### src/rtl/fetch_stage.sv
// fetch_stage: LC-3b IF stage owning the PC, the imem request and the IF/ID register.
// Optional perf counters (fetch_count, stall_count) are built when FETCH_PERF_EN is defined.
`default_nettype none

module fetch_stage #(
  parameter logic [15:0] PC_RESET = 16'h0000,
  parameter logic [15:0] NOP_IR   = 16'h0000
) (
  input  logic        clk,
  input  logic        reset_n,
  input  logic        stall,
  input  logic        redirect,
  input  logic [15:0] redirect_pc,
  output logic        imem_read,
  output logic [15:0] imem_address,
  input  logic        imem_resp,
  input  logic [15:0] imem_rdata,
  output logic        if_id_valid,
  output logic [15:0] if_id_ir,
  output logic [15:0] if_id_pc
`ifdef FETCH_PERF_EN
  ,
  output logic [31:0] fetch_count,
  output logic [31:0] stall_count
`endif
);

  typedef enum logic [1:0] {
    FETCH   = 2'd0,
    HOLD    = 2'd1,
    DISCARD = 2'd2
  } state_t;

  localparam logic [15:0] PC_RESET_AL = PC_RESET & 16'hFFFE;

  state_t      state_q, state_d;
  logic [15:0] pc_q, pc_d;
  logic [15:0] disc_addr_q, disc_addr_d;
  logic        valid_q, valid_d;
  logic [15:0] ir_q, ir_d;
  logic [15:0] ifpc_q, ifpc_d;
  logic [15:0] skid_ir_q, skid_ir_d;
  logic [15:0] skid_pc_q, skid_pc_d;
  logic        read_q, read_d;
  logic        load;
  logic [15:0] pc_plus2;
  logic [15:0] redirect_al;

  always_comb begin
    state_d     = state_q;
    pc_d        = pc_q;
    disc_addr_d = disc_addr_q;
    valid_d     = valid_q;
    ir_d        = ir_q;
    ifpc_d      = ifpc_q;
    skid_ir_d   = skid_ir_q;
    skid_pc_d   = skid_pc_q;
    load        = 1'b0;
    pc_plus2    = pc_q + 16'd2;
    redirect_al = redirect_pc & 16'hFFFE;

    if (redirect) begin
      valid_d = 1'b0;
      ir_d    = NOP_IR;
      pc_d    = redirect_al;
      case (state_q)
        FETCH: begin
          // The in-flight request must still complete at its original address.
          if (!imem_resp) begin
            state_d     = DISCARD;
            disc_addr_d = pc_q;
          end
        end
        HOLD:    state_d = FETCH;
        DISCARD: if (imem_resp) state_d = FETCH;
        default: state_d = FETCH;
      endcase
    end else begin
      case (state_q)
        FETCH: begin
          if (imem_resp) begin
            pc_d = pc_plus2;
            if (!valid_q || !stall) begin
              valid_d = 1'b1;
              ir_d    = imem_rdata;
              ifpc_d  = pc_plus2;
              load    = 1'b1;
            end else begin
              skid_ir_d = imem_rdata;
              skid_pc_d = pc_plus2;
              state_d   = HOLD;
            end
          end else if (!stall) begin
            valid_d = 1'b0;
            ir_d    = NOP_IR;
          end
        end
        HOLD: begin
          if (!stall) begin
            valid_d = 1'b1;
            ir_d    = skid_ir_q;
            ifpc_d  = skid_pc_q;
            load    = 1'b1;
            state_d = FETCH;
          end
        end
        DISCARD: if (imem_resp) state_d = FETCH;
        default: state_d = FETCH;
      endcase
    end

    read_d = (state_d != HOLD);
  end

  always_ff @(posedge clk or negedge reset_n) begin
    if (!reset_n) begin
      state_q     <= FETCH;
      pc_q        <= PC_RESET_AL;
      disc_addr_q <= 16'h0000;
      valid_q     <= 1'b0;
      ir_q        <= NOP_IR;
      ifpc_q      <= 16'h0000;
      skid_ir_q   <= 16'h0000;
      skid_pc_q   <= 16'h0000;
      read_q      <= 1'b0;
    end else begin
      state_q     <= state_d;
      pc_q        <= pc_d;
      disc_addr_q <= disc_addr_d;
      valid_q     <= valid_d;
      ir_q        <= ir_d;
      ifpc_q      <= ifpc_d;
      skid_ir_q   <= skid_ir_d;
      skid_pc_q   <= skid_pc_d;
      read_q      <= read_d;
    end
  end

  assign imem_read    = read_q;
  assign imem_address = (state_q == DISCARD) ? disc_addr_q : pc_q;
  assign if_id_valid  = valid_q;
  assign if_id_ir     = ir_q;
  assign if_id_pc     = ifpc_q;

`ifdef FETCH_PERF_EN
  logic [31:0] fetch_count_q, fetch_count_d;
  logic [31:0] stall_count_q, stall_count_d;

  always_comb begin
    fetch_count_d = fetch_count_q + (load ? 32'd1 : 32'd0);
    stall_count_d = stall_count_q + ((stall && valid_q) ? 32'd1 : 32'd0);
  end

  always_ff @(posedge clk or negedge reset_n) begin
    if (!reset_n) begin
      fetch_count_q <= 32'd0;
      stall_count_q <= 32'd0;
    end else begin
      fetch_count_q <= fetch_count_d;
      stall_count_q <= stall_count_d;
    end
  end

  assign fetch_count = fetch_count_q;
  assign stall_count = stall_count_q;
`else
  logic unused_load;
  assign unused_load = load;
`endif

endmodule

`default_nettype wire

### config.mk
export PLATFORM = asap7
export DESIGN_NAME = fetch_stage
export DESIGN_NICKNAME = d
export VERILOG_FILES = /design/src/rtl/fetch_stage.sv
export SDC_FILE = /design/constraint.sdc
export NUM_CORES = 1
export LEC_CHECK = 0
export BUFFER_PORTS_ARGS = -buffer_cell BUFx2_ASAP7_75t_R
export CORE_UTILIZATION = 60
export CORNER = WC
export CTS_CLUSTER_SIZE = 25
export DETAILED_ROUTE_END_ITERATION = 8
export PLACE_DENSITY = 0.85
export SKIP_CTS_REPAIR_TIMING = 1
export SYNTH_ARGS = -nofsm -noshare
export SYNTH_HDL_FRONTEND = slang
export SYNTH_SLANG_ARGS = --single-unit
export TNS_END_PERCENT = 50
### constraint.sdc
# times in ps, capacitances in fF
create_clock -name clk -period 840 [get_ports clk]
set_input_delay 0 -clock clk [delete_from_list [all_inputs] [get_ports clk]]
set_output_delay 0 -clock clk [all_outputs]
set_load 1 [all_outputs]
==> results of run 1 <==
==> routing by layer <==
| layer | vias to the layer above | track usage, % | routed length, um | part of all wire [%] |
|---|---|---|---|---|
| M5 | 0 | 3.52 | 60 | 3.8 |
| M7 | - | 0 | 0 | 0 |
| M3 | 492 | 21.7 | 835 | 53 |
| M4 | 71 | 2.99 | 196 | 12 |
| M2 | 3053 | 24.2 | 484 | 31 |
| M6 | 0 | 0 | 0 | 0 |
| M1 | 2099 | - | - | - |
==> report_power, final <==
group / internal (mW) / switching, mW
combinational: 0.0516 / 0.0408
clock: 0.0342 / 0.0353
sequential: 0.123 / 0.0186
==> state kept, by name, indices dropped and copies added (netlist names) <==
signal       count
if_id_pc        15
skid_pc_q       15
pc_q            15
state_q          2
disc_addr_q     15
skid_ir_q       16
if_id_valid      1
imem_read        1
if_id_ir        16
==> synthesized netlist by cell type, types with 13 or more instances <==
master                   number
AND2x2_ASAP7_75t_R           13
AND3x1_ASAP7_75t_R           19
AO21x1_ASAP7_75t_R           41
AOI21x1_ASAP7_75t_R          22
BUFx2_ASAP7_75t_R            37
DFFASRHQNx1_ASAP7_75t_R      96
INVx1_ASAP7_75t_R            59
NAND2x1_ASAP7_75t_R          44
NOR2x1_ASAP7_75t_R           31
OA21x2_ASAP7_75t_R           36
OAI22x1_ASAP7_75t_R          16
OR3x1_ASAP7_75t_R            19
==> tightest hold or removal path: stages <==
cell and delay (ps):
BUFx2_ASAP7_75t_R 23, BUFx2_ASAP7_75t_R 29, AO22x1_ASAP7_75t_R 31, OR3x1_ASAP7_75t_R 44
==> worst paths after layout <==
check | slack [ps] | end | from | cells after the start
max | 268 | imem_address[14] | state_q[1] | 5
min | 4 | pc_q[15] | redirect_pc[15] | 4
max reg2reg | 304 | pc_q[14] | pc_q[1] | 6
min reg2reg | 82 | if_id_ir[9] | if_id_ir[9] | 1
max in group asynchronous | 743 | state_q[1] | reset_n | 5
min in group asynchronous | 10 | if_id_ir[12] | reset_n | 5
==> area by class of cell <==
cell class | instances | share of cell area (%)
clock buffer | 14 | 2.02
timing repair buffer | 187 | 14.9
clock inverter | 2 | 0.204
tie | 98 | 4.61
inverter | 59 | 2.78
tap | 80 | 2.51
sequential | 96 | 39.1
multi-input combinational | 304 | 33.9
==> kinds of logic (layout without fill, tap and decap cells) <==
logic type,count (synthesis),in the layout
DFF,96,96
and+or+nand+nor,143,143
buffers and inverters,101,262
other,2,98
xor gates and xnor gates,10,10
AOI/OAI and AO/OA,151,151
==> results.txt, run 1 <==
----------------------------------------------------
[Critical path]
  Bufs and invs on worst path ... 3
  Data required time at the worst endpoint ... 840 ps
  Sort of element at the start of the critical path ... flip-flop
  Worst Path Arrival ... 572 ps
  CP top delay family ... simple AND/OR/NAND/NOR gates
  CP cell instances ... INVx1 -> BUFx2 -> NAND2x1 -> OA21x2 -> BUFx2
  Most frequent cell on the critical path ... BUFx2_ASAP7_75t_R
  Crit end category ... output pin
  Max FO, Critical Path ... 16
  Critical setup path kind ... flip-flop to output pin
  Master of the slowest instance on the critical path ... NAND2x1_ASAP7_75t_R
  Maximum cell stage delay along the critical path ... 144 ps

[Outcome]
  Result of the run ... finished, final reports clean

[Timing]
  Final Skew ... 6.58 ps
  Number of max-slew violations in the final report ... 0
  Worst-Margin Slew ... 261 ps
  Max Freq ... 1750 MHz
  Unrepaired setup endpoints after global routing ... no
  Minimum setup slack in the final design ... 268 ps
  Number of setup violations in the final report ... 0
  Worst Hold Slack ... 4.21 ps
  Final Hold Vio Count ... 0
  Min Tclk post-route ... 572 ps
  Relative slew slack ... 18.3%
  Setup TNS ... 0 ps
  Crit share post-route ... 68.1%

[Synthesis]
  Largest family of logic cells by synthesized area ... compound AO/OA/AOI/OAI gates
  Flops & latches, synth ... 96
  Number of warnings issued by yosys ... 1
  Gate Count Post-Synth ... 503
  Area share of xor/xnor cells in the synthesized design ... 2.17%
  Post-synth top flop ... DFFASRHQNx1_ASAP7_75t_R
  Mapped Avg Cell Area ... 0.147 um^2
  Part of the Yosys area used for sequential elements ... 49.2%
  Adder and majority gate portion of the synthesized area ... 0%
  Cells taking the most area after synthesis ... DFFASRHQNx1_ASAP7_75t_R 49%, NAND2x1_ASAP7_75t_R 5.2%, OA21x2_ASAP7_75t_R 5.0%
  Async SR Flop Fraction ... 100%
  Basic-gate share of the synthesized area counting and, or, nand and nor cells ... 17.2%
  Yosys top cell by area ... DFFASRHQNx1_ASAP7_75t_R
  Number of different library cells in the post-synthesis netlist ... 30
  Share of the synthesized area in the top cell type ... 49.2%
  Compound-cell area share of the yosys netlist ... 23.2%
  Synth Cell Area ... 73.9 um^2

[Final layout]
  Layout area overhead ... 25.8%
  Utilization after layout ... 77.8%
  Antenna cell count ... 0
  Final std cell area, no fill ... 93.0 um^2
  Fillers ... 552
  Sequential Area ... 36.4 um^2
  Share of final-layout standard cells stronger than drive strength 1 ... 36.8%
  Count of nets after finishing ... 792
  Count of non-filler cells in the finished layout ... 840
  Leading cell type in the layout, fill and taps excluded ... BUFx2_ASAP7_75t_R
  Commonest cells after routing, fill and taps aside ... 183 x BUFx2_ASAP7_75t_R, 96 x DFFASRHQNx1_ASAP7_75t_R, 96 x TIEHIx1_ASAP7_75t_R
  Area taken by multi-input logic gates ... 31.5 um^2

[CTS]
  Insertion delay to the later sink of the worst-skew pair ... 95 ps
  Worst-path clk slew ... 42 ps
  Max Buffers Root-to-Sink ... 2
  Clock sink count ... 96
  Clock tree from TritonCTS ... done
  Clock Tree Root ... BUFx4_ASAP7_75t_R
  Num CTS Buffers ... 9
  H-tree levels ... 3

[Die]
  Ports placed on the boundary ... 87
  Standard-cell row count ... 40
  Die height ... 13.1 um
  Area of the die ... 172 um^2
  Horiz. Die Dim ... 13.1 um
  Core area ... 120 um^2
  Starting density of the core ... 61.8%

[Hold path]
  Path class of the lowest-slack min-delay path ... input port to flip-flop

[Routing]
  Number of DRC markers after the initial detailed-route iteration ... 182
  Detail-routed net length per standard cell ... 1.88 um
  Routed Wire Length ... 1580 um
  Total vias in the final route ... 5,715
  Detailed-route vias per instance ... 6.80
  Router iterations before antenna repair ... 4
  Antenna-violating nets left ... 0
  DRC violation count after routing ... 0

[Placement]
  Placed instance area ... 83.7 um^2
  Gpl congestion ... 0.550
  Number of buffers inserted by port buffering ... 83
  Pre-CTS WS ... 333 ps
  Placed cell count ... 727
  Final HPWL DP ... 1010 um

[Global route]
  First-pass GRT wire length ... 2360 um
  Pin count of the biggest net entering global routing ... 66
  Overflow left after global routing ... 0
  Number of global-route vias before repair ... 5,028
  Global-route total usage across every layer ... 10.6%

[Pwr]
  Reported leakage power ... 838 nW
  Worst voltage drop across the vdd grid ... 0.00213 V
  Pwr/cell area ... 3270 nW/um^2
  PnR Total Power ... 0.304 mW

[Run]
  Max_cap viols ... 0

----------------------------------------------------
No activity file was read; power rests on OpenSTA's default activity.
==> inputs of run 2 (changes only) <==
- CORE_UTILIZATION: 60 -> 52
- PLACE_DENSITY: 0.85 -> 0.78
- clock period: 840 -> 495 ps (I/O delays scaled with it)
==> run 2 against run 1 <==
  * Setup slack worse by 250 ps
  * Global-route usage fell by 1.2 points
  * Worst hold slack better by 1.3 ps
  * Die area increased by 13%
  * Routed wire length decreased by 0.57%
  * Flip-flop and latch count unchanged
  * Critical path type is now flip-flop to flip-flop
==> results.txt, run 2 (synthesis results as in run 1) <==
----------------------------------------------------
[Timing]
  Number of setup violations in the final report ... 0
  Setup TNS ... 0 ps
  Minimum setup slack in the final design ... 16.0 ps
  Number of max-slew violations in the final report ... 0
  Final Skew ... 6.76 ps
  Max Freq ... 2090 MHz
  Relative slew slack ... 33.8%
  Unrepaired setup endpoints after global routing ... no
  Final Hold Vio Count ... 0
  Crit share post-route ... 96.8%
  Min Tclk post-route ... 479 ps
  Worst-Margin Slew ... 212 ps

[Routing]
  Router iterations before antenna repair ... 4
  Number of DRC markers after the initial detailed-route iteration ... 99
  M3 routed WL ... 815 um
  DRC violation count after routing ... 0
  Total vias in the final route ... 5,731
  Routed Wire Length ... 1570 um
  Amount of wire on M4 after detailed routing ... 169 um
  Antenna-violating nets left ... 0
  Detail-routed net length per standard cell ... 1.80 um
  Detailed-route vias per instance ... 6.59
  M2 Wirelength ... 524 um

[Global route]
  Number of global-route vias before repair ... 4,903
  Overflow left after global routing ... 0
  First-pass GRT wire length ... 2380 um
  Pin count of the biggest net entering global routing ... 50
  Global-route total usage across every layer ... 9.45%

[Pwr]
  Reported leakage power ... 858 nW
  Switch share ... 31.8%
  Pint ... 0.340 mW
  Switching power ... 0.159 mW
  Worst voltage drop across the vdd grid ... 0.00243 V
  Power share of the sequential group ... 47.1%
  Pwr/cell area ... 5290 nW/um^2
  Proportion of power drawn by the clock network ... 20.2%
  Combinational share of power ... 32.7%

[Critical path]
  Sort of element at the start of the critical path ... flip-flop
  Critical setup path kind ... flip-flop to flip-flop
  Data required time at the worst endpoint ... 563 ps
  CP cell instances ... BUFx2 -> AND3x1 -> AND2x2 -> AND4x1 -> AO21x1 -> AO21x1 -> BUFx2
  Flop-to-flop setup slack ... 16 ps
  Cell count of the worst reg-to-reg path ... 7
  Maximum cell stage delay along the critical path ... 113 ps
  Endpoint of the most critical register-to-register path ... pc_q[13]
  Worst Path Arrival ... 547 ps
  Max FO, Critical Path ... 20
  Source of the worst register-to-register timing path ... state_q[1]
  Master of the slowest instance on the critical path ... DFFASRHQNx1_ASAP7_75t_R
  Crit end category ... flip-flop

[Final layout]
  Final std cell area, no fill ... 94.5 um^2
  Antenna cell count ... 0
  Commonest cells after routing, fill and taps aside ... 203 x BUFx2_ASAP7_75t_R, 96 x DFFASRHQNx1_ASAP7_75t_R, 96 x TIEHIx1_ASAP7_75t_R
  Count of non-filler cells in the finished layout ... 869
  Share of final-layout standard cells stronger than drive strength 1 ... 38.7%
  Utilization after layout ... 68.5%
  Leading cell type in the layout, fill and taps excluded ... BUFx2_ASAP7_75t_R
  Count of nets after finishing ... 815
  Layout area overhead ... 27.9%

[Die]
  Standard-cell row count ... 43
  Horiz. Die Dim ... 13.9 um
  Die height ... 13.9 um
  Core area ... 138 um^2
  Starting density of the core ... 53.6%
  Area of the die ... 194 um^2
  Ports placed on the boundary ... 87

[CTS]
  Max Buffers Root-to-Sink ... 2
  Insertion delay to the later sink of the worst-skew pair ... 96 ps
  Worst-path clk slew ... 41 ps
  Num CTS Buffers ... 9
  H-tree levels ... 3
  Clock Tree Root ... BUFx4_ASAP7_75t_R
  Clock tree from TritonCTS ... done
  Clock sink count ... 96

[Placement]
  Number of buffers inserted by port buffering ... 83
  Placed instance area ... 85.2 um^2
  Pre-CTS WS ... 29.0 ps
  Final HPWL DP ... 1080 um
  Gpl congestion ... 0.560
  Placed cell count ... 750

[Run]
  Max_cap viols ... 0

[Hold path]
  Path class of the lowest-slack min-delay path ... input port to flip-flop
  Terminating pin of the worst hold path ... pc_q[9]
  Origin of the worst min-delay path ... redirect_pc[9]
  Hold Path Stages ... 6

[Outcome]
  Result of the run ... finished, final reports clean

----------------------------------------------------
-- run 2: cell types whose count changed in the layout (fill, tap and decap cells not counted) --
cell                delta
BUFx6f_ASAP7_75t_R     +1
BUFx10_ASAP7_75t_R     -2
BUFx3_ASAP7_75t_R      +3
INVx6_ASAP7_75t_R      -1
INVx3_ASAP7_75t_R      +1
BUFx2_ASAP7_75t_R     +20
BUFx8_ASAP7_75t_R      -2
INVx4_ASAP7_75t_R      +2
BUFx5_ASAP7_75t_R      +1
-- run 2: metrics by stage --
step | power [mW] | hold WS (ps)
4_1_cts | 0.479 | -74.8
6_report | 0.500 | 5.55
3_3_place_gp | 0.378 | 37.2
5_1_grt | 0.518 | 3.20
3_5_place_dp | 0.381 | 37.3
2_1_floorplan | 0.347 | -28.2
-- run 2: power groups by stage --
stage,clock network (mW),registers (mW),logic (mW)
after global placement,0,0.240,0.139
after CTS,0.102,0.236,0.142
after detailed placement,0,0.240,0.141
after floorplan,0,0.237,0.110
after global routing,0.107,0.238,0.172
final,0.101,0.236,0.163
-- run 2: per-layer routing --
metal / vias to the layer above / part of all wire [%] / GRT usage, %
M7: - / 0 / 0
M6: 0 / 0 / 0
M5: 0 / 3.7 / 3.30
M4: 67 / 11 / 2.44
M3: 405 / 52 / 19.6
M2: 3114 / 33 / 21.0
M1: 2145 / - / -
-- run 2: worst max-delay path, delay by kind of cell (launching register included) --
family,cells,cell delay [ps]
AOI/OAI and AO/OA,2,50
buffers and inverters,2,74
and+or+nand+nor,3,212
DFF,1,113
-- run 2: how the worst max path moves through the flow --
stage                          start          endpoint  slack [ps]  cells after the start
after floorplan              pc_q[3]     skid_pc_q[15]          27                      8
after global placement    state_q[0]      if_id_ir[14]          39                      5
after detailed placement  state_q[0]      if_id_ir[10]          29                      5
after CTS                 state_q[1]  imem_address[14]          -9                      6
after global routing      state_q[0]      if_id_ir[14]           4                      5
final                     state_q[1]          pc_q[13]          16                      7
-- run 2: cell type report --
type                    instances  area, um^2
multi-input cells             304        31.5
repair buffers                210        15.6
clock buffers                  12        1.37
fillers                       714        43.4
flip-flops and latches         96        36.4
tie cells                      98        4.29
inverters                      59        2.58
clock inverters                 4       0.321
well taps                      86        2.51
==> inputs of run 3 (changes only) <==
- BUFFER_PORTS_ARGS: -buffer_cell BUFx2_ASAP7_75t_R -> -buffer_cell BUFx4_ASAP7_75t_R
- RECOVER_POWER: unset -> 100
==> run 3 against run 2 <==
  * The run now ends with max-slew violations unresolved
  * Sequential share of layout area decreased by 1.0 points
  * Clock skew increased by 0.90 ps
  * Critical path depth stayed put
  * Critical endpoint is now pc_q[11]
==> results.txt, run 3 (synthesis results as in run 1) <==
----------------------------------------------------
[Final layout]
  Layout area overhead ... 31.3%
  Share of final-layout standard cells stronger than drive strength 1 ... 39.0%
  Count of nets after finishing ... 821
  Antenna cell count ... 0
  Commonest cells after routing, fill and taps aside ... 130 x BUFx2_ASAP7_75t_R, 96 x DFFASRHQNx1_ASAP7_75t_R, 96 x TIEHIx1_ASAP7_75t_R
  Leading cell type in the layout, fill and taps excluded ... BUFx2_ASAP7_75t_R
  Count of non-filler cells in the finished layout ... 874

[Hold path]
  Hold Path Stages ... 5
  Origin of the worst min-delay path ... imem_resp
  Terminating pin of the worst hold path ... state_q[1]
  Path class of the lowest-slack min-delay path ... input port to flip-flop

[CTS]
  Clock Tree Root ... BUFx4_ASAP7_75t_R
  Clock sink count ... 96
  Worst-path clk slew ... 44 ps
  Num CTS Buffers ... 9
  Insertion delay to the later sink of the worst-skew pair ... 97 ps
  Clock tree from TritonCTS ... done
  H-tree levels ... 3
  Max Buffers Root-to-Sink ... 2

[Critical path]
  Worst Path Arrival ... 554 ps
  Critical setup path kind ... flip-flop to flip-flop
  Master of the slowest instance on the critical path ... DFFASRHQNx1_ASAP7_75t_R
  Most frequent cell on the critical path ... BUFx2_ASAP7_75t_R
  Data required time at the worst endpoint ... 565 ps
  Maximum cell stage delay along the critical path ... 115 ps
  CP cell instances ... OR4x1 -> BUFx2 -> OR3x1 -> INVx1 -> AND4x1 -> AO221x1 -> BUFx2
  Flop-to-flop setup slack ... 11 ps
  Cell count of the worst reg-to-reg path ... 7
  Max FO, Critical Path ... 6
  Source of the worst register-to-register timing path ... pc_q[4]
  Sort of element at the start of the critical path ... flip-flop
  Crit end category ... flip-flop
  Endpoint of the most critical register-to-register path ... pc_q[11]

[Routing]
  DRC violation count after routing ... 0
  Total vias in the final route ... 5,810
  Detailed-route vias per instance ... 6.65
  Router iterations before antenna repair ... 4
  Number of DRC markers after the initial detailed-route iteration ... 142
  Detail-routed net length per standard cell ... 1.82 um
  Routed Wire Length ... 1590 um
  Antenna-violating nets left ... 0

[Run]
  Max_cap viols ... 0

[Pwr]
  Worst voltage drop across the vdd grid ... 0.00224 V
  Pwr/cell area ... 5250 nW/um^2
  Reported leakage power ... 933 nW

[Global route]
  Number of global-route vias before repair ... 4,901
  Global-route total usage across every layer ... 9.52%
  Pin count of the biggest net entering global routing ... 67
  First-pass GRT wire length ... 2390 um
  Overflow left after global routing ... 0

[Timing]
  Max Freq ... 2070 MHz
  Relative slew slack ... -44.2%
  Final Hold Vio Count ... 0
  Number of max-slew violations in the final report ... 66
  Min Tclk post-route ... 484 ps
  Crit share post-route ... 97.8%
  Setup TNS ... 0 ps
  Number of setup violations in the final report ... 0
  Unrepaired setup endpoints after global routing ... no
  Worst-Margin Slew ... 462 ps
  Final Skew ... 7.66 ps

[Die]
  Die height ... 13.9 um
  Area of the die ... 194 um^2
  Core area ... 138 um^2
  Ports placed on the boundary ... 87
  Standard-cell row count ... 43
  Horiz. Die Dim ... 13.9 um
  Starting density of the core ... 53.6%

[Placement]
  Gpl congestion ... 0.552
  Number of buffers inserted by port buffering ... 83
  Placed cell count ... 749
  Final HPWL DP ... 1080 um

[Outcome]
  Violated checks ... max-slew violations
  Result of the run ... complete, but fails checks

----------------------------------------------------
run 3: per-stage QoR:
| stage | cell area [um^2] | hold slack, ps | power [mW] | utilization (%) | worst slack (ps) |
|---|---|---|---|---|---|
| 2_1_floorplan | 78.1 | -28.2 | 0.347 | - | 27.3 |
| 3_3_place_gp | 87.6 | 48.5 | 0.390 | 63.5 | 25.0 |
| 3_5_place_dp | 87.6 | 48.5 | 0.393 | 63.5 | 16.3 |
| 4_1_cts | 89.2 | -62.9 | 0.487 | 64.6 | 1.62 |
| 5_1_grt | 97.1 | 0.511 | 0.526 | 70.4 | 7.02 |
| 6_report | 97.1 | 4.73 | 0.509 | 70.4 | 11.0 |
run 3: routing by layer:
layer / vias up / wire (um) / track usage (%)
M1: 2156 / - / -
M2: 3150 / 531 / 21.9
M3: 442 / 829 / 19.0
M4: 62 / 168 / 2.22
M5: 0 / 63 / 3.64
M6: 0 / 0 / 0
M7: - / 0 / 0
run 3: power by group:
part           internal, mW  switching (mW)  total, mW  leakage, nW
registers             0.209          0.0275      0.236          232
logic                 0.101          0.0736      0.176          675
clock network        0.0373          0.0598     0.0972         25.7
total                 0.347           0.161      0.509          933
run 3: critical path, delay by kind of cell (launching register included):
family / cells / cell delay, ps
AO/OA/AOI/OAI: 1 / 33
AND/OR/NAND/NOR: 3 / 199
flip-flops: 1 / 115
buffers and inverters: 3 / 110
run 3: worst max path at each step:
| stage | start | slack, ps | endpoint | depth (start not counted) |
|---|---|---|---|---|
| finish | pc_q[4] | 11 | pc_q[11] | 7 |
| global route | pc_q[4] | 7 | pc_q[11] | 7 |
| CTS | state_q[1] | 2 | imem_address[14] | 6 |
| detailed placement | state_q[0] | 16 | if_id_pc[5] | 5 |
| global placement | state_q[0] | 25 | if_id_pc[4] | 5 |
| floorplan | pc_q[3] | 27 | skid_pc_q[15] | 8 |
run 3: layout make-up:
| type | count | area, um^2 |
|---|---|---|
| Clock inverter | 4 | 0.350 |
| Sequential cell | 96 | 36.4 |
| Multi-Input combinational cell | 304 | 31.5 |
| Timing Repair Buffer | 216 | 18.3 |
| Clock buffer | 11 | 1.20 |
| Tap cell | 86 | 2.51 |
| Inverter | 59 | 2.58 |
| Fill cell | 685 | 40.8 |
| Tie cell | 98 | 4.29 |
